The PDK used here is IHP SG13G2 with a modified .lib file: the timing, capacitance and power values were changed, while the .lef, .gds and wire RC files are unchanged. All results below are for the modified .lib, and differ from what the original PDK gives.

**config.mk**
```make
export PLATFORM = ihp-sg13g2
export DESIGN_NAME = sobel_frame_writer
export DESIGN_NICKNAME = d
export VERILOG_FILES = /design/src/rtl/sobel_pkg.sv /design/src/rtl/pixel_word_packer.sv /design/src/rtl/sobel_frame_writer.sv
export SDC_FILE = /design/constraint.sdc
export NUM_CORES = 1
export LEC_CHECK = 0
export ABC_AREA = 1
export BUFFER_PORTS_ARGS = -buffer_cell sg13g2_buf_4
export CAP_MARGIN = 15
export CORE_ASPECT_RATIO = 1.4
export CORE_MARGIN = 24
export CORE_UTILIZATION = 59
export CTS_BUF_LIST = sg13g2_buf_8
export CTS_CLUSTER_SIZE = 8
export DETAILED_ROUTE_END_ITERATION = 6
export HOLD_SLACK_MARGIN = 0.05
export LIB_FILES = /design/modified/sg13g2_stdcell_typ_1p20V_25C.lib
export PLACE_DENSITY = 0.82
export SLEW_MARGIN = 20
export SYNTH_ARGS = -nofsm -noshare
export SYNTH_HDL_FRONTEND = slang
export SYNTH_SLANG_ARGS = --single-unit
export TNS_END_PERCENT = 5
```
**constraint.sdc**
```tcl
create_clock -name clock -period 1.2 [get_ports clock]
set_input_delay 0.18 -clock clock [delete_from_list [all_inputs] [get_ports clock]]
set_output_delay 0.18 -clock clock [all_outputs]
set_load 0.05 [all_outputs]
```
**src/rtl/sobel_pkg.sv**
```systemverilog
// Shared definitions for the sobel output stage.
// Holds the writer FSM encodings, the default lane geometry and the frame-size helpers.
package sobel_pkg;

  typedef enum logic [2:0] {
    ST_IDLE,
    ST_RUN,
    ST_FLUSH,
    ST_DRAIN,
    ST_DONE
  } state_t;

  localparam int SOBEL_DWIDTH   = 8;
  localparam int WORD_WIDTH_DEF = 32;
  localparam int PACK           = WORD_WIDTH_DEF / SOBEL_DWIDTH;
  localparam int LANE_W         = (PACK > 1) ? $clog2(PACK) : 1;

  function automatic logic [31:0] total_pixels(input int width, input int height);
    return 32'(width * height);
  endfunction

  function automatic int lane_bits(input int lanes);
    return (lanes > 1) ? $clog2(lanes) : 1;
  endfunction

endpackage

```
**src/rtl/pixel_word_packer.sv**
```systemverilog
// Packs pixels little-endian into words and holds each finished word until the word FIFO accepts it.
// A flush pads the unused upper lanes of a partial word and releases it as a normal word.
module pixel_word_packer
  import sobel_pkg::*;
#(
  parameter int                   DWIDTH_IN  = SOBEL_DWIDTH,
  parameter int                   WORD_WIDTH = WORD_WIDTH_DEF,
  parameter int                   LANES      = PACK,
  parameter int                   LANE_BITS  = LANE_W,
  parameter logic [DWIDTH_IN-1:0] PAD_VALUE  = '0
) (
  input  logic                  clock,
  input  logic                  reset,
  input  logic                  clear,
  input  logic                  pop,
  input  logic                  flush,
  input  logic                  out_full,
  input  logic [DWIDTH_IN-1:0]  pixel,
  output logic                  partial,
  output logic                  word_valid,
  output logic                  wr_en,
  output logic [WORD_WIDTH-1:0] word
);

  localparam logic [LANE_BITS-1:0] LAST_LANE = LANE_BITS'(LANES - 1);

  logic [LANE_BITS-1:0]  lane_q, lane_d;
  logic [WORD_WIDTH-1:0] acc_q, acc_d;
  logic [WORD_WIDTH-1:0] word_q, word_d;
  logic                  valid_q, valid_d;
  logic [WORD_WIDTH-1:0] merged;

  assign wr_en      = valid_q & ~out_full;
  assign word_valid = valid_q;
  assign word       = word_q;
  assign partial    = (lane_q != '0);

  // A word completing on the same cycle as a write keeps valid set, so back-to-back words never stall.
  always_comb begin
    merged  = acc_q;
    lane_d  = lane_q;
    acc_d   = acc_q;
    word_d  = word_q;
    valid_d = valid_q;
    for (int i = 0; i < LANES; i++) begin
      if (lane_q == LANE_BITS'(i)) merged[i*DWIDTH_IN +: DWIDTH_IN] = pixel;
    end
    if (wr_en) valid_d = 1'b0;
    if (clear) begin
      lane_d  = '0;
      acc_d   = '0;
      valid_d = 1'b0;
    end else if (pop) begin
      if (lane_q == LAST_LANE) begin
        word_d  = merged;
        valid_d = 1'b1;
        lane_d  = '0;
        acc_d   = '0;
      end else begin
        acc_d  = merged;
        lane_d = lane_q + LANE_BITS'(1);
      end
    end else if (flush) begin
      word_d = acc_q;
      for (int i = 0; i < LANES; i++) begin
        if (i >= int'(lane_q)) word_d[i*DWIDTH_IN +: DWIDTH_IN] = PAD_VALUE;
      end
      valid_d = 1'b1;
      lane_d  = '0;
      acc_d   = '0;
    end
  end

  always_ff @(posedge clock) begin
    if (reset) begin
      lane_q  <= '0;
      acc_q   <= '0;
      word_q  <= '0;
      valid_q <= 1'b0;
    end else begin
      lane_q  <= lane_d;
      acc_q   <= acc_d;
      word_q  <= word_d;
      valid_q <= valid_d;
    end
  end

endmodule

```
**src/rtl/sobel_frame_writer.sv**
```systemverilog
// Drains the sobel pixel FIFO for exactly one frame per start pulse and pushes packed words downstream.
// The FSM and pixel counter live here; lane packing and word hand-off live in pixel_word_packer.
module sobel_frame_writer
  import sobel_pkg::*;
#(
  parameter int                   IMG_WIDTH  = 720,
  parameter int                   IMG_HEIGHT = 540,
  parameter int                   DWIDTH_IN  = SOBEL_DWIDTH,
  parameter int                   WORD_WIDTH = WORD_WIDTH_DEF,
  parameter logic [DWIDTH_IN-1:0] PAD_VALUE  = '0
) (
  input  logic                  clock,
  input  logic                  reset,
  input  logic                  start,
  output logic                  fifo_in_rd_en,
  input  logic [DWIDTH_IN-1:0]  fifo_in_dout,
  input  logic                  fifo_in_empty,
  output logic                  fifo_out_wr_en,
  output logic [WORD_WIDTH-1:0] fifo_out_din,
  input  logic                  fifo_out_full,
  output logic                  busy,
  output logic                  done,
  output logic [31:0]           pixel_count
);

  localparam int          LANES     = WORD_WIDTH / DWIDTH_IN;
  localparam int          LANE_BITS = lane_bits(LANES);
  localparam logic [31:0] TOTAL     = total_pixels(IMG_WIDTH, IMG_HEIGHT);

  state_t      state_q, state_d;
  logic        busy_q, busy_d;
  logic        done_q, done_d;
  logic [31:0] count_q, count_d;
  logic        word_valid;
  logic        partial;
  logic        accept;
  logic        flush;

  assign accept = (state_q == ST_IDLE) & start;

  // A pop is allowed only when the word slot is free or is being emptied this very cycle.
  assign fifo_in_rd_en = (state_q == ST_RUN) & ~fifo_in_empty & (count_q < TOTAL)
                         & (~word_valid | fifo_out_wr_en);
  assign flush = (state_q == ST_FLUSH) & (~word_valid | fifo_out_wr_en);

  pixel_word_packer #(
    .DWIDTH_IN (DWIDTH_IN),
    .WORD_WIDTH(WORD_WIDTH),
    .LANES     (LANES),
    .LANE_BITS (LANE_BITS),
    .PAD_VALUE (PAD_VALUE)
  ) u_packer (
    .clock     (clock),
    .reset     (reset),
    .clear     (accept),
    .pop       (fifo_in_rd_en),
    .flush     (flush),
    .out_full  (fifo_out_full),
    .pixel     (fifo_in_dout),
    .partial   (partial),
    .word_valid(word_valid),
    .wr_en     (fifo_out_wr_en),
    .word      (fifo_out_din)
  );

  always_comb begin
    state_d = state_q;
    busy_d  = busy_q;
    done_d  = 1'b0;
    count_d = count_q;
    unique case (state_q)
      ST_IDLE: begin
        if (start) begin
          state_d = ST_RUN;
          busy_d  = 1'b1;
          count_d = '0;
        end
      end
      ST_RUN: begin
        if (fifo_in_rd_en) count_d = count_q + 32'd1;
        if (count_q == TOTAL) state_d = partial ? ST_FLUSH : ST_DRAIN;
      end
      ST_FLUSH: begin
        if (flush) state_d = ST_DRAIN;
      end
      ST_DRAIN: begin
        if (!word_valid) begin
          state_d = ST_DONE;
          done_d  = 1'b1;
          busy_d  = 1'b0;
        end
      end
      ST_DONE: state_d = ST_IDLE;
      default: state_d = ST_IDLE;
    endcase
  end

  always_ff @(posedge clock) begin
    if (reset) begin
      state_q <= ST_IDLE;
      busy_q  <= 1'b0;
      done_q  <= 1'b0;
      count_q <= '0;
    end else begin
      state_q <= state_d;
      busy_q  <= busy_d;
      done_q  <= done_d;
      count_q <= count_d;
    end
  end

  assign busy        = busy_q;
  assign done        = done_q;
  assign pixel_count = count_q;

endmodule

```
**ihp-sg13g2_excerpts/config.mk**
```make
# From ihp-sg13g2/config.mk (excerpt)
# A value set with ?= is a default, which the design's own settings replace.
export DONT_USE_CELLS += \
sg13g2_lgcp_1 \
sg13g2_sighold \
sg13g2_slgcp_1 \
sg13g2_dfrbp_2
export IO_PLACER_V ?= Metal2
export IO_PLACER_H ?= Metal3
export MIN_ROUTING_LAYER    ?= Metal2
export MAX_ROUTING_LAYER    ?= Metal5
```
**ihp-sg13g2_excerpts/tech.lef**
```lef
# From ihp-sg13g2/lef/sg13g2_tech.lef (excerpt)
LAYER Metal1
  TYPE ROUTING ;
  DIRECTION HORIZONTAL ;
  PITCH 0.42 ;
  WIDTH 0.16 ;
END Metal1
LAYER Metal2
  TYPE ROUTING ;
  DIRECTION VERTICAL ;
  PITCH 0.48 ;
  WIDTH 0.20 ;
END Metal2
LAYER Metal3
  TYPE ROUTING ;
  DIRECTION HORIZONTAL ;
  PITCH 0.42 ;
  WIDTH 0.20 ;
END Metal3
LAYER Metal4
  TYPE ROUTING ;
  DIRECTION VERTICAL ;
  PITCH 0.48 ;
  WIDTH 0.20 ;
END Metal4
LAYER Metal5
  TYPE ROUTING ;
  DIRECTION HORIZONTAL ;
  PITCH 0.42 ;
  WIDTH 0.20 ;
END Metal5
# From ihp-sg13g2/lef/sg13g2_stdcell.lef (excerpt)
SITE CoreSite
  CLASS CORE ;
  SIZE 0.48 BY 3.78 ;
END CoreSite
```
**ihp-sg13g2_excerpts/setRC.tcl**
```tcl
# From ihp-sg13g2/setRC.tcl (excerpt)
# Resistance in kohm and capacitance in pF, per um of wire. Final timing uses extracted values instead.
set_layer_rc -layer Metal2 -resistance 2.53519E-03 -capacitance 1.69121E-04
set_layer_rc -layer Metal3 -resistance 1.54329E-03 -capacitance 1.82832E-04
set_layer_rc -layer Metal4 -resistance 6.31424E-04 -capacitance 1.66454E-04
set_layer_rc -layer Metal5 -resistance 6.84051E-04 -capacitance 8.57431E-05
set_wire_rc -signal -resistance 2.07259E-03 -capacitance 1.73072E-04
set_wire_rc -clock -resistance 2.48603E-03 -capacitance 1.44812E-04
```
**ihp-sg13g2_excerpts/modified/cells.lib**
```liberty
/* modified .lib: these are not the original PDK's values */
/* Excerpt of the modified library that the flow read. Cells: for some kinds of gate, the type with
   the most total area after synthesis (run 1). Some cells of the worst setup path after synthesis
   (run 1) are included. Delay tables are given for some arcs of that path, cut to the rows and
   columns near its slews and loads. Further tables are examples, with their first few index points
   only. Everything else is left out. */
/* /design/modified/sg13g2_stdcell_typ_1p20V_25C.lib (modified) */
library (sg13g2_stdcell_typ_1p20V_25C) {
  delay_model : table_lookup;
  capacitive_load_unit (1,pf);
  leakage_power_unit : "1pW";
  time_unit : "1ns";
  voltage_unit : "1V";
  input_threshold_pct_fall : 50;
  input_threshold_pct_rise : 50;
  nom_voltage : 1.2;
  output_threshold_pct_fall : 50;
  output_threshold_pct_rise : 50;
  slew_lower_threshold_pct_fall : 20;
  slew_lower_threshold_pct_rise : 20;
  slew_upper_threshold_pct_fall : 80;
  slew_upper_threshold_pct_rise : 80;
  power_lut_template (POWER_7x7ds1) {
    variable_1 : input_transition_time;
    variable_2 : total_output_net_capacitance;
  }
  lu_table_template (TIMING_DELAY_7x7ds1) {
    variable_1 : input_net_transition;
    variable_2 : total_output_net_capacitance;
  }
  power_lut_template (passive_POWER_7x1ds1) {
    variable_1 : input_transition_time;
  }
  cell (sg13g2_a21oi_1) {
    area : 9.072;
    cell_leakage_power : 111.043;
    pin (Y) {
      direction : "output";
      function : "!((A1*A2)+B1)";
      timing () {
        related_pin : "A1";
        timing_sense : negative_unate;
        timing_type : combinational;
        cell_rise (TIMING_DELAY_7x7ds1) {
          index_1 ("0.0186, 0.0966");
          index_2 ("0.001, 0.0234, 0.039");
          values ( \
            "0.0469102, 0.178703, 0.268736", \
            "0.0726478, 0.211162, 0.301619" \
          );
        }
      }
    }
    pin (A1) {
      direction : "input";
      capacitance : 0.00328517;
    }
    pin (A2) {
      direction : "input";
      capacitance : 0.00332394;
    }
    pin (B1) {
      direction : "input";
      capacitance : 0.00313734;
    }
  }
  cell (sg13g2_and3_1) {
    area : 12.7008;
    cell_leakage_power : 80.6641;
    pin (X) {
      direction : "output";
      function : "(A*B*C)";
      timing () {
        related_pin : "A";
        timing_sense : positive_unate;
        timing_type : combinational;
        cell_rise (TIMING_DELAY_7x7ds1) {
          index_1 ("0.0186, 0.0966, 0.174");
          index_2 ("0.001, 0.0234, 0.039");
          values ( \
            "0.0656273, 0.120821, 0.152914", \
            "0.088841, 0.144407, 0.17671", \
            "0.10574, 0.162426, 0.194746" \
          );
        }
      }
    }
    pin (A) {
      direction : "input";
      capacitance : 0.00253572;
    }
    pin (B) {
      direction : "input";
      capacitance : 0.00251441;
    }
    pin (C) {
      direction : "input";
      capacitance : 0.00252248;
    }
  }
  cell (sg13g2_buf_4) {
    area : 14.5152;
    pin (X) {
      direction : "output";
      function : "A";
      timing () {
        related_pin : "A";
        timing_sense : positive_unate;
        timing_type : combinational;
        cell_rise (TIMING_DELAY_7x7ds1) {
          index_1 ("0.0186, 0.0966");
          index_2 ("0.001, 0.0936");
          values ( \
            "0.0510211, 0.10546", \
            "0.0810446, 0.136335" \
          );
        }
      }
    }
    pin (A) {
      direction : "input";
      capacitance : 0.00385024;
    }
  }
  cell (sg13g2_buf_8) {
    area : 23.5872;
    cell_leakage_power : 595.713;
    pin (X) {
      direction : "output";
      function : "A";
    }
    pin (A) {
      direction : "input";
      capacitance : 0.00890841;
    }
  }
  cell (sg13g2_dfrbpq_1) {
    area : 48.9888;
    cell_leakage_power : 479.885;
    pin (Q) {
      direction : "output";
      function : "IQ";
      timing () {
        related_pin : "CLK";
        timing_sense : non_unate;
        timing_type : rising_edge;
        cell_rise (TIMING_DELAY_7x7ds1) {
          index_1 ("0.0186, 0.0966");
          index_2 ("0.039, 0.0648, 0.108");
          values ( \
            "0.28871, 0.367049, 0.49735", \
            "0.330416, 0.408364, 0.538751" \
          );
        }
      }
    }
    pin (CLK) {
      direction : "input";
      capacitance : 0.00326822;
      internal_power () {
        rise_power (passive_POWER_7x1ds1) {
          index_1 ("0.0186, 0.0966, 0.174");
          values ( \
            "0.0222041, 0.0214276, 0.0214807" \
          );
        }
      }
    }
    pin (D) {
      direction : "input";
      capacitance : 0.00167515;
    }
    pin (RESET_B) {
      direction : "input";
      capacitance : 0.00600226;
    }
    ff (IQ,IQN) {
      clear : "RESET_B'";
      clocked_on : "CLK";
      next_state : "D";
    }
  }
  cell (sg13g2_inv_1) {
    area : 5.4432;
    cell_leakage_power : 32.1316;
    pin (Y) {
      direction : "output";
      function : "!(A)";
      timing () {
        related_pin : "A";
        timing_sense : negative_unate;
        timing_type : combinational;
        cell_fall (TIMING_DELAY_7x7ds1) {
          index_1 ("0.174, 0.3294");
          index_2 ("0.001, 0.0234, 0.039");
          values ( \
            "0.0569597, 0.171641, 0.221674", \
            "0.072284, 0.229209, 0.293753" \
          );
        }
      }
    }
    pin (A) {
      direction : "input";
      capacitance : 0.00364166;
    }
  }
  cell (sg13g2_nand2_1) {
    area : 7.2576;
    cell_leakage_power : 51.9972;
    pin (Y) {
      direction : "output";
      function : "!(A*B)";
      timing () {
        related_pin : "B";
        timing_sense : negative_unate;
        timing_type : combinational;
        cell_fall (TIMING_DELAY_7x7ds1) {
          index_1 ("0.0186, 0.0966");
          index_2 ("0.001, 0.0234");
          values ( \
            "0.0248932, 0.0910043", \
            "0.042383, 0.117193" \
          );
        }
      }
      internal_power () {
        related_pin : "B";
        rise_power (POWER_7x7ds1) {
          index_1 ("0.0186, 0.0966");
          index_2 ("0.001, 0.0234");
          values ( \
            "0.00306904, 0.00330117", \
            "0.00282902, 0.00308699" \
          );
        }
      }
    }
    pin (A) {
      direction : "input";
      capacitance : 0.00303023;
    }
    pin (B) {
      direction : "input";
      capacitance : 0.00312703;
    }
  }
  cell (sg13g2_nor2_1) {
    area : 7.2576;
    cell_leakage_power : 43.9495;
    pin (Y) {
      direction : "output";
      function : "!(A+B)";
      internal_power () {
        related_pin : "B";
        rise_power (POWER_7x7ds1) {
          index_1 ("0.0186, 0.0966, 0.174");
          index_2 ("0.001, 0.0234");
          values ( \
            "0.00410083, 0.00486785", \
            "0.00394768, 0.00440284", \
            "0.00423057, 0.00436223" \
          );
        }
      }
    }
    pin (A) {
      direction : "input";
      capacitance : 0.00422655;
    }
    pin (B) {
      direction : "input";
      capacitance : 0.00405749;
    }
  }
  cell (sg13g2_nor3_1) {
    area : 9.072;
    pin (Y) {
      direction : "output";
      function : "!(A+B+C)";
      timing () {
        related_pin : "C";
        timing_sense : negative_unate;
        timing_type : combinational;
        cell_rise (TIMING_DELAY_7x7ds1) {
          index_1 ("0.0186, 0.0966, 0.174");
          index_2 ("0.001, 0.0234");
          values ( \
            "0.0324323, 0.150983", \
            "0.0471575, 0.168339", \
            "0.0568746, 0.186232" \
          );
        }
      }
    }
    pin (A) {
      direction : "input";
      capacitance : 0.00418526;
    }
    pin (B) {
      direction : "input";
      capacitance : 0.00420094;
    }
    pin (C) {
      direction : "input";
      capacitance : 0.00402928;
    }
  }
  cell (sg13g2_o21ai_1) {
    area : 9.072;
    cell_leakage_power : 74.7176;
    pin (Y) {
      direction : "output";
      function : "!((A1+A2)*B1)";
      timing () {
        related_pin : "A1";
        timing_sense : negative_unate;
        timing_type : combinational;
        cell_rise (TIMING_DELAY_7x7ds1) {
          index_1 ("0.0186, 0.0966, 0.174");
          index_2 ("0.001, 0.0234, 0.039");
          values ( \
            "0.0755309, 0.252699, 0.374012", \
            "0.107744, 0.289316, 0.410949", \
            "0.128689, 0.320654, 0.442733" \
          );
        }
      }
    }
    pin (A1) {
      direction : "input";
      capacitance : 0.00428187;
    }
    pin (A2) {
      direction : "input";
      capacitance : 0.00424256;
    }
    pin (B1) {
      direction : "input";
      capacitance : 0.00407623;
    }
  }
  cell (sg13g2_or2_1) {
    area : 9.072;
    cell_leakage_power : 57.4475;
    pin (X) {
      direction : "output";
      function : "(A+B)";
      timing () {
        related_pin : "A";
        timing_sense : positive_unate;
        timing_type : combinational;
        cell_rise (TIMING_DELAY_7x7ds1) {
          index_1 ("0.0186, 0.0966");
          index_2 ("0.001, 0.0234");
          values ( \
            "0.03382, 0.0734046", \
            "0.0561182, 0.0960168" \
          );
        }
      }
    }
    pin (A) {
      direction : "input";
      capacitance : 0.00291312;
    }
    pin (B) {
      direction : "input";
      capacitance : 0.0027106;
    }
  }
  cell (sg13g2_tiehi) {
    area : 7.2576;
    cell_leakage_power : 49.9368;
    pin (L_HI) {
      direction : "output";
      function : "1";
    }
  }
}
```
(results with the modified .lib)
After elaboration in Yosys (flattened, before gate mapping)
Index checks and enable logic that the tools add are counted.

Magnitude comparators: 4. Reductions and logical operators: 12. Bitwise logic cells: 12. Add/subtract/negate cells: 2. Equality and inequality tests: 13. Muxes and demuxes: 33.

Operators with widths (count): two-way mux 32 bit (8); one-hot mux 32 bit (2 select lines) (1); two-way mux 8 bit (7); adder 32 x 1 -> 32 bit (second input constant) (1); equality test 32 x 19 -> 1 bit (second input constant) (1); less-than comparator 32 x 19 -> 1 bit (second input constant) (1); two-way mux 3 bit (4); one-hot mux 3 bit (4 select lines) (1); AND reduction 3 bit (3); two-way mux 1 bit (8); != test 2 bit (second input constant) (4); nonzero test 2 bit (4); AND 1 bit (6); equality test 3 x 2 -> 1 bit (second input constant) (2); two-way mux 2 bit (3); NOT 1 bit (5); equality test 2 bit (second input constant) (2); greater-or-equal comparator 1 x 2 -> 1 bit (first input constant) (2); != test 2 x 1 -> 1 bit (second input constant) (2); AND reduction 4 bit (1); OR reduction 2 bit (2); equality test 3 x 1 -> 1 bit (second input constant) (1); logical NOT 3 bit (1); adder 2 x 1 -> 2 bit (second input constant) (1); 5 further kinds (5).

Input bits: 13. Output and inout port bits: 68. Register bits after elaboration: 104. Logic and storage cells: 84.

Depth between registers and ports, before layout
Gate-level depths: netlist (run 1).

Depth after elaboration: 6. Gate-level depth with buffers: 15. Mapped depth without buffers: 12.

By module
Synthesis (run 1) repeated with hierarchy kept, for this count alone.

Cell total of the unflattened synthesis: 719. Area total of the unflattened synthesis: 10082.6 um^2.

By module, submodules not included: pixel_word_packer (seq. area each 3282.2 um^2, cells an instance 507, times used 1, area each 6807.6 um^2); sobel_frame_writer (seq. area each 1812.6 um^2, cells an instance 212, times used 1, area each 3275.0 um^2).

Worst setup path before layout (run 1)
No wires, ideal clock.

Kind: flip-flop to flip-flop. From: register count_q[18], in the netlist pixel_count[18]. To: register u_packer.word_q[8], in the netlist u_packer.word[8]. Cell stages (with the launch flop): 13. Path slack: 0.047 ns. Arrival time: 1.027 ns. Path buffers: 2. Library setup time: 0.125 ns. Path through: dfrbpq_1 -> inv_1 -> nor3_1 -> nand2_1 -> nor2_1 -> nor2_2 -> nand2_2 -> buf_4 -> nor2b_2 -> nor2_2 -> buf_8 -> nand2_1 -> nor2b_1.

Cells in the longest elaborated chain, start to end: 5. Elaborated cells on any way between the ends: 7. Classes of those cells: 1 x order compare; 1 x eq/ne; 1 x mux; 2 x bitwise; 2 x reduce/logical.

RTL lines: from (decl) (RTL line sobel_frame_writer.sv:33) `logic [31:0] count_q, count_d;`; from (signal assigned) (RTL line sobel_frame_writer.sv:108) `count_q <= count_d;`; less-than comparator 32 x 19 -> 1 bit * (RTL line sobel_frame_writer.sv:42) `assign fifo_in_rd_en = (state_q == ST_RUN) & ~fifo_in_empty & (count_q < TOTAL)`; AND 1 bit * (RTL line sobel_frame_writer.sv:42); AND 1 bit * (RTL line sobel_frame_writer.sv:43) `& (~word_valid | fifo_out_wr_en);`; != test 2 x 1 -> 1 bit (no source line) or nonzero test 2 bit (tied branches); AND reduction 3 bit (no source line); to (signal assigned) (RTL line pixel_word_packer.sv:83) `word_q <= word_d;`; to (decl) (RTL line pixel_word_packer.sv:29) `logic [WORD_WIDTH-1:0] word_q, word_d;`.

Every way passes the cells marked *; elsewhere a longest branch is shown, timed or not. A chain may end at the register's enable or synchronous reset.

Worst setup path in the final report (run 1)
From: register count_q[23], in the netlist pixel_count[23]. To: register u_packer.word_q[31], in the netlist u_packer.word[31].

Same word-level chain as after synthesis.

Use of the excerpt's cells after synthesis (run 1)
Cells by type: dfrbpq_1 (count 96, total area 4702.9 um^2); nand2_1 (count 195, total area 1415.2 um^2); nor2_1 (count 152, total area 1103.2 um^2); nor3_1 (count 32, total area 290.3 um^2); inv_1 (count 36, total area 196.0 um^2); and3_1 (count 14, total area 177.8 um^2); buf_8 (count 7, total area 165.1 um^2); a21oi_1 (count 18, total area 163.3 um^2); buf_4 (count 5, total area 72.6 um^2); o21ai_1 (count 6, total area 54.4 um^2); or2_1 (count 1, total area 9.1 um^2); tiehi (count 1, total area 7.3 um^2); other types (13) (count 170, total area 1609.3 um^2); total (count 733, total area 9966.5 um^2).

Worst setup path after synthesis (run 1), arc by arc
No wires, ideal clock.

Kind: flip-flop to flip-flop. Launch clock arrival: 0.0000 ns.

Arc by arc: dfrbpq_1 (pins CLK to Q, edge in and out rise to rise, input slew 0.0000 ns, fanout 4, load 0.0612 pF, arc delay 0.3461 ns); inv_1 (pins A to Y, edge in and out rise to fall, input slew 0.2773 ns, fanout 2, load 0.0079 pF, arc delay 0.1110 ns); nor3_1 (pins C to Y, edge in and out fall to rise, input slew 0.0831 ns, fanout 1, load 0.0031 pF, arc delay 0.0558 ns); nand2_1 (pins A to Y, edge in and out rise to fall, input slew 0.0601 ns, fanout 3, load 0.0125 pF, arc delay 0.0678 ns); nor2_1 (pins B to Y, edge in and out fall to rise, input slew 0.0615 ns, fanout 1, load 0.0080 pF, arc delay 0.0540 ns); nor2_2 (pins B to Y, edge in and out rise to fall, input slew 0.0532 ns, fanout 4, load 0.0149 pF, arc delay 0.0301 ns); nand2_2 (pins B to Y, edge in and out fall to rise, input slew 0.0242 ns, fanout 1, load 0.0040 pF, arc delay 0.0218 ns); buf_4 (pins A to X, edge in and out rise to rise, input slew 0.0160 ns, fanout 7, load 0.0313 pF, arc delay 0.0678 ns); nor2b_2 (pins A to Y, edge in and out rise to fall, input slew 0.0344 ns, fanout 6, load 0.0231 pF, arc delay 0.0316 ns); nor2_2 (pins A to Y, edge in and out fall to rise, input slew 0.0318 ns, fanout 5, load 0.0333 pF, arc delay 0.0828 ns); buf_8 (pins A to X, edge in and out rise to rise, input slew 0.0906 ns, fanout 10, load 0.0740 pF, arc delay 0.0862 ns); nand2_1 (pins B to Y, edge in and out rise to fall, input slew 0.0375 ns, fanout 1, load 0.0031 pF, arc delay 0.0356 ns); nor2b_1 (pins B_N to Y, edge in and out fall to fall, input slew 0.0227 ns, fanout 1, load 0.0017 pF, arc delay 0.0368 ns).

Arrival time: 1.0274 ns. Data required time: 1.0749 ns. Path slack: 0.0474 ns.

(results with the modified .lib)
==> metrics.md, run 1 <==
| Metric | Value |
|---|---|
| Post-synthesis mux area share | 0 |
| Critical Path Start Type | flip-flop |
| R2r startpoint | pixel_count[23] |
| Outcome | finished, violations left |
| Post-Syn Area per Cell | 13.6 µm² |
| Register share of total power | 0.593 |
| Worst Reg-to-Reg Cells | 14 |
| VDD IR max | 28.0 mV |
| Final setup fails | 0 |
| P_int | 13900 µW |
| Distinct cells, synth | 25 |
| Area post-placement | 11900 µm² |
| Wirelength, routed | 20.1 mm |
| I/O pins | 81 |
| Unrepaired setup endpoints after global routing | true |
| First-pass iteration count of the detailed router | 4 |
| Top_reg_cell synth | dfrbpq_1 |
| Diode count | 0 |
| Initial Util | 0.602 |
| Cell Area, Synth | 9970 µm² |
| Net Switching | 3380 µW |
| Core box area | 16500 µm² |
| Max frequency | 894 MHz |
| # fillers | 792 |
| XOR/XNOR Fraction of Synth Area | 0 |
| Pins over their slew limit | 0 |
| Remaining antenna violation count | 0 |
| Max-cap viol count | 0 |
| Number of buffers created by CTS | 17 |
| Placer Congestion | 0.493 |
| Share of cells above drive strength 1 | 0.163 |
| Failing checks | fanout limit |
| Simple-gate share of the synthesized area | 0.443 |
| Row count | 40 |
| Full die area | 31900 µm² |
| Leakage | 0.263 µW |
| CP endpoint | u_packer.word[31] |
| Hold crit path type | input pin to flip-flop |
| Clock Pin Slew Worst Setup and Hold Paths | 0.02 ns |
| Register bit count reported by yosys | 96 |
| Initial detailed-routing violation count | 374 |
| Clock sinks | 96 |
| Pin count of the biggest net entering global routing | 17 |
| Final total power | 17300 µW |
| CTS tree | built |
| CP max FO | 8 |
| Slew Limit Headroom | 0.913 |
| Worst Path Class, Setup | flip-flop to flip-flop |
| Number of remaining DRC errors | 0 |
| Die H | 202 µm |
| Final instance area | 12500 µm² |
| Initial antenna violation count | 0 |
| # nets final | 987 |
| Final Cycle Share | 0.932 |
| CP required | 1.23 ns |
| Latest clock arrival within the worst-skew pair | 0.16 ns |
| Largest family of logic cells by synthesized area | simple AND/OR/NAND/NOR gates |
| Tmin final | 1.12 ns |
| GRT Util Overall | 0.0867 |
| Sequential share of the synthesized area | 0.472 |
| Drt via density | 5.40 |
| Pins over their fanout limit | 1 |
| Grt ovf | 0 |
| Vias in the first global route | 4954 |
| Clock share of power | 0.132 |
| PortBufs | 80 |
| Clock skew | 0.00333 ns |
| Die Width | 158 µm |
| Worst setup path startpoint | pixel_count[23] |
| H-tree depth | 4 |
| Synth Warn # | 1 |
| Synthesis-to-layout area growth | 25.4% |
| Clk root buf | buf_8 |
| Routed vias | 5244 |
| DR WL/cell | 20.6 µm |
| Syn Inst Count | 733 |
| Post-detail-place hpwl | 16.1 mm |
| First-pass GRT wire length | 31.6 mm |
| Worst-Margin Slew | 0.218 ns |
| Compound-gate portion of the synthesized area | 0.0229 |
| Critical path endpoint category | flip-flop |
| Switching Share | 0.196 |
| Comb pwr share | 0.275 |
| FF-to-FF End | u_packer.word[31] |
| Commonest non-fill, non-tap cell in the layout | nand2_1 |
| Commonest non-fill, non-tap cells in the layout | nand2_1, nor2_1, tiehi, dfrbpq_1, buf_4 |
| TAP cells | 0 |
| Final hold violations | 0 |
| Pwr/cell area | 1380 nW/µm² |
| Critical path arrival | 1.15 ns |
| Reg2Reg Setup Slack | 0.08 ns |
| Max clock buf depth | 2 |
[final cells by class]
class / count / area [µm²] / share of cell area
flip-flops and latches: 96 / 4720 / 0.377
tie cells: 96 / 697 / 0.0558
inverters: 39 / 221 / 0.0177
clock buffers: 17 / 401 / 0.0321
multi-input cells: 566 / 4660 / 0.373
repair buffers: 158 / 1800 / 0.144
[worst max-delay path, stage by stage, from the launching register on]
cell	delay [ns]
dfrbpq_1	0.21
nor2_1	0.05
nand2_1	0.07
nor2_1	0.06
nand2_2	0.06
nor2_2	0.07
nand2_2	0.07
buf_2	0.07
nor2b_2	0.05
nor2_2	0.04
buf_2	0.07
buf_8	0.07
nor2b_2	0.03
nor2b_1	0.02
nor2b_1	0.04
[power by group through the flow]
stage                     clock [µW]  combinational (µW)  sequential, µW
after CTS                       2320                4600           10200
after floorplan                    0                2980           10900
final                           2280                4750           10200
after global routing            2420                5080           10300
after global placement             0                4480           10300
after detailed placement           0                4540           10300
[logic make-up (layout without fill, tap and decap cells)]
kind of cell | after synthesis | count (layout)
compound gates | 25 | 25
buf+inv | 70 | 214
flops | 96 | 96
other cells | 1 | 96
simple gates | 541 | 541
[repair_timing]
item | 4_1_cts | 5_1_grt
setup buffers | 3 | 12
pin swaps | 1 | 3
endpoints found under the setup margin | 1 | 68
resized for setup | 3 | 16
hold buffers | 0 | 0
[worst min-delay path by stage]
| stage | from | endpoint | depth (start not counted) |
|---|---|---|---|
| 2_1_floorplan | u_packer.lane_q[0] | u_packer.lane_q[0] | 2 |
| 3_3_place_gp | u_packer.word[7] | u_packer.word[7] | 2 |
| 3_5_place_dp | u_packer.word[7] | u_packer.word[7] | 2 |
| 4_1_cts | reset | pixel_count[11] | 2 |
| 5_1_grt | reset | pixel_count[12] | 2 |
| 6_report | reset | pixel_count[11] | 2 |
[through the flow]
step	hold slack (ns)	util	setup TNS [ns]	worst slack, ns	cells
final	0.144	0.755	0	0.0817	972
after global routing	0.126	0.755	-0.0487	-0.0127	972
after CTS	0.134	0.747	0	0.00981	960
after detailed placement	0.289	0.721	0	0.0270	940
after global placement	0.286	0.721	0	0.0826	940
after floorplan	0.299	-	0	0.0474	828
[sequential cells by signal, indices dropped and copies added (netlist names)]
name and cells:
pixel_count 32, done 1, busy 1, u_packer.word_valid 1, u_packer.word 32, state_q 3
u_packer.lane_q 2, u_packer.acc_q 24
[per-layer routing]
metal / global-route usage / wire length [µm] / share of wire
Metal2: 0.251 / 11700 / 0.58
Metal3: 0.109 / 7070 / 0.35
Metal5: 0 / 0 / 0
Metal4: 0 / 1310 / 0.065
[Yosys cell counts (5+ instances only)]
cell type | number | area [µm²]
nor2_1 | 152 | 1100
nand3_1 | 10 | 90.7
nor3_1 | 32 | 290
buf_1 | 10 | 72.6
nand2_2 | 11 | 120
nor2b_2 | 10 | 127
buf_2 | 9 | 81.6
nand2_1 | 195 | 1420
dfrbpq_1 | 96 | 4700
buf_4 | 5 | 72.6
inv_1 | 36 | 196
and3_1 | 14 | 178
a21oi_1 | 18 | 163
nand2b_1 | 29 | 263
buf_8 | 7 | 165
nor2_2 | 6 | 65.3
o21ai_1 | 6 | 54.4
nor2b_1 | 77 | 699
No activity file was read; power rests on OpenSTA's default activity.
==> run 2: changes to the inputs <==
- CORE_MARGIN: 24 -> not set
- CORE_UTILIZATION: 59 -> 30
- PLACE_DENSITY: 0.82 -> 0.45
(results with the modified .lib)
==> run 2 against run 1 <==
The run still ends with fanout limit unresolved. Flip-flop and latch count unchanged. Register-to-register slack improved by 0.02 ns. Sequential share of layout area fell by 0.26 points.
==> metrics.md, run 2 (synthesis gave the netlist of run 1 again) <==
| Metric | Value |
|---|---|
| Routed vias | 4905 (was 5244) |
| FF-to-FF End | u_packer.acc_q[8] (was u_packer.word[31]) |
| Final setup fails | 0 (unchanged) |
| Wirelength, routed | 21.3 mm (was 20.1 mm) |
| Core Util, Final | 0.386 (was 0.755) |
| R2r startpoint | pixel_count[30] (was pixel_count[23]) |
| Leakage | 1.10 µW (was 0.263 µW) |
| H-tree depth | 4 (unchanged) |
| Row count | 56 (was 40) |
| Critical Path Start Type | flip-flop (unchanged) |
| Max clock buf depth | 2 (unchanged) |
| Max-cap viol count | 0 (unchanged) |
| Share of cells above drive strength 1 | 0.159 (was 0.163) |
| CTS Hold Bufs | 0 (unchanged) |
| Commonest non-fill, non-tap cell in the layout | nand2_1 (unchanged) |
| Tmin final | 1.10 ns (was 1.12 ns) |
| Placer Congestion | 0.491 (was 0.493) |
| Drt via density | 5.03 (was 5.40) |
| Fin Hold WS | 0.138 ns (was 0.144 ns) |
| Number of buffers created by CTS | 17 (unchanged) |
| Final hold violations | 0 (unchanged) |
| Worst-Margin Slew | 0.221 ns (was 0.218 ns) |
| VDD IR max | 37.6 mV (was 28.0 mV) |
| Vias in the first global route | 5128 (was 4954) |
| Non-filler cells, final | 975 (was 972) |
| Reg2Reg Setup Slack | 0.1 ns (was 0.08 ns) |
| CP required | 1.24 ns (was 1.23 ns) |
| Worst Reg-to-Reg Cells | 12 (was 14) |
| # nets final | 990 (was 987) |
| Worst Path Class, Setup | flip-flop to flip-flop (unchanged) |
| I/O pins | 81 (unchanged) |
| Final Cycle Share | 0.917 (was 0.932) |
| Diode count | 0 (unchanged) |
| Clock Pin Slew Worst Setup and Hold Paths | 0.02 ns (about the same) |
| Initial Util | 0.307 (was 0.602) |
| Pins over their slew limit | 0 (unchanged) |
| Die H | 251 µm (was 202 µm) |
| Clock skew | 0.00461 ns (was 0.00333 ns) |
| CTS tree | built (unchanged) |
| Initial antenna violation count | 0 (unchanged) |
| GRT Util Overall | 0.0625 (was 0.0867) |
| Grt ovf | 0 (unchanged) |
| Full die area | 47400 µm² (was 31900 µm²) |
| DR WL/cell | 21.8 µm (was 20.6 µm) |
| # fillers | 2172 (was 792) |
| Placed cells | 950 (was 940) |
| Failing checks | fanout limit (unchanged) |
| Die Width | 189 µm (was 158 µm) |
| Pins over their fanout limit | 1 (unchanged) |
| Critical path arrival | 1.14 ns (was 1.15 ns) |
| Remaining antenna violation count | 0 (unchanged) |
| Hold wc startpoint | reset (unchanged) |
| Unrepaired setup endpoints after global routing | true (unchanged) |
| Hold path cells | 2 (unchanged) |
| Initial detailed-routing violation count | 218 (was 374) |
| Hold crit path type | input pin to flip-flop (unchanged) |
| Worst slack, placed | 0.00767 ns (was 0.0270 ns) |
| Critical path endpoint category | flip-flop (unchanged) |
| Number of remaining DRC errors | 0 (unchanged) |
| PortBufs | 80 (unchanged) |
| Commonest non-fill, non-tap cells in the layout | nand2_1, nor2_1, tiehi, dfrbpq_1, buf_4 (unchanged) |
| Synthesis-to-layout area growth | 26.1% (was 25.4%) |
| Latest clock arrival within the worst-skew pair | 0.16 ns (about the same) |
| Pin count of the biggest net entering global routing | 17 (unchanged) |
| Setup WS post-layout | 0.0993 ns (was 0.0817 ns) |
| Post-detail-place hpwl | 17.2 mm (was 16.1 mm) |
| First-pass GRT wire length | 33.2 mm (was 31.6 mm) |
| Max frequency | 908 MHz (was 894 MHz) |
| Outcome | finished, violations left (unchanged) |
| Final total power | 17400 µW (was 17300 µW) |
| Clock sinks | 96 (unchanged) |
| CP max FO | 6 (was 8) |
| Core box area | 32500 µm² (was 16500 µm²) |
| Hold path endpoint | pixel_count[11] (unchanged) |
| Pwr/cell area | 1390 nW/µm² (was 1380 nW/µm²) |
| Clk root buf | buf_8 (unchanged) |
| First-pass iteration count of the detailed router | 4 (unchanged) |
| Slew Limit Headroom | 0.912 (was 0.913) |
| TAP cells | 0 (unchanged) |
## run 2: cell count changes in the layout (fill, tap and decap cells not counted)
cell / delta
buf_1: +1
buf_2: -1
buf_4: -1
buf_8: +4
dfrbpq_1: +4
dfrbpq_2: -4
nand2_1: +1
nand2_2: -1
## run 2: worst max-delay path by stage
stage,cells after the start,start,slack (ns),to
detailed placement,12,pixel_count[27],0.008,u_packer.word[13]
global route,12,pixel_count[30],-0.009,u_packer.acc_q[8]
floorplan,12,pixel_count[18],0.05,u_packer.word[8]
global placement,12,pixel_count[27],0.04,u_packer.word[13]
CTS,7,pixel_count[27],0.01,fifo_in_rd_en
finish,12,pixel_count[30],0.1,u_packer.acc_q[8]
## run 2: stage by stage
step | instance area, µm² | TNS, ns
4_1_cts | 12400 | 0
3_5_place_dp | 12000 | 0
2_1_floorplan | 10700 | 0
5_1_grt | 12600 | -0.0154
6_report | 12600 | 0
3_3_place_gp | 12000 | 0
## run 2: cell type report
class | count | area [µm²] | area share
clock buffer | 17 | 401 | 0.0319
sequential | 96 | 4710 | 0.375
timing repair buffer | 161 | 1880 | 0.150
multi-input combinational | 566 | 4650 | 0.370
inverter | 39 | 221 | 0.0176
tie | 96 | 697 | 0.0555
## run 2: per-layer routing
layer   vias up  wire length (µm)  track usage
Metal2     2125             12600        0.173
Metal3       60              8240       0.0877
Metal5        -                 0            0
Metal4        0               460            0
Metal1     2720                 -            -
## run 2: power by group
| group | total, µW | switching, µW | internal [µW] |
|---|---|---|---|
| Sequential | 10200 | 172 | 10100 |
| Combinational | 4890 | 2400 | 2480 |
| Clock | 2320 | 878 | 1440 |
| Total | 17400 | 3450 | 14000 |
## run 2: critical path, stage by stage, from the launching register on
cell	delay, ns
dfrbpq_1	0.21
nor2_1	0.04
nand2_1	0.07
inv_1	0.07
nand2_2	0.07
nor2_2	0.07
nand2_2	0.07
buf_4	0.07
buf_1	0.10
nor2_1	0.08
nand2_1	0.04
nand2_1	0.03
nor2b_1	0.05
## run 2: timing repair
item                       CTS  global route
setup endpoints to repair   10            43
pin swaps                    1             1
resized for setup            3            12
hold endpoints to repair     0             0
setup buffers                0             8
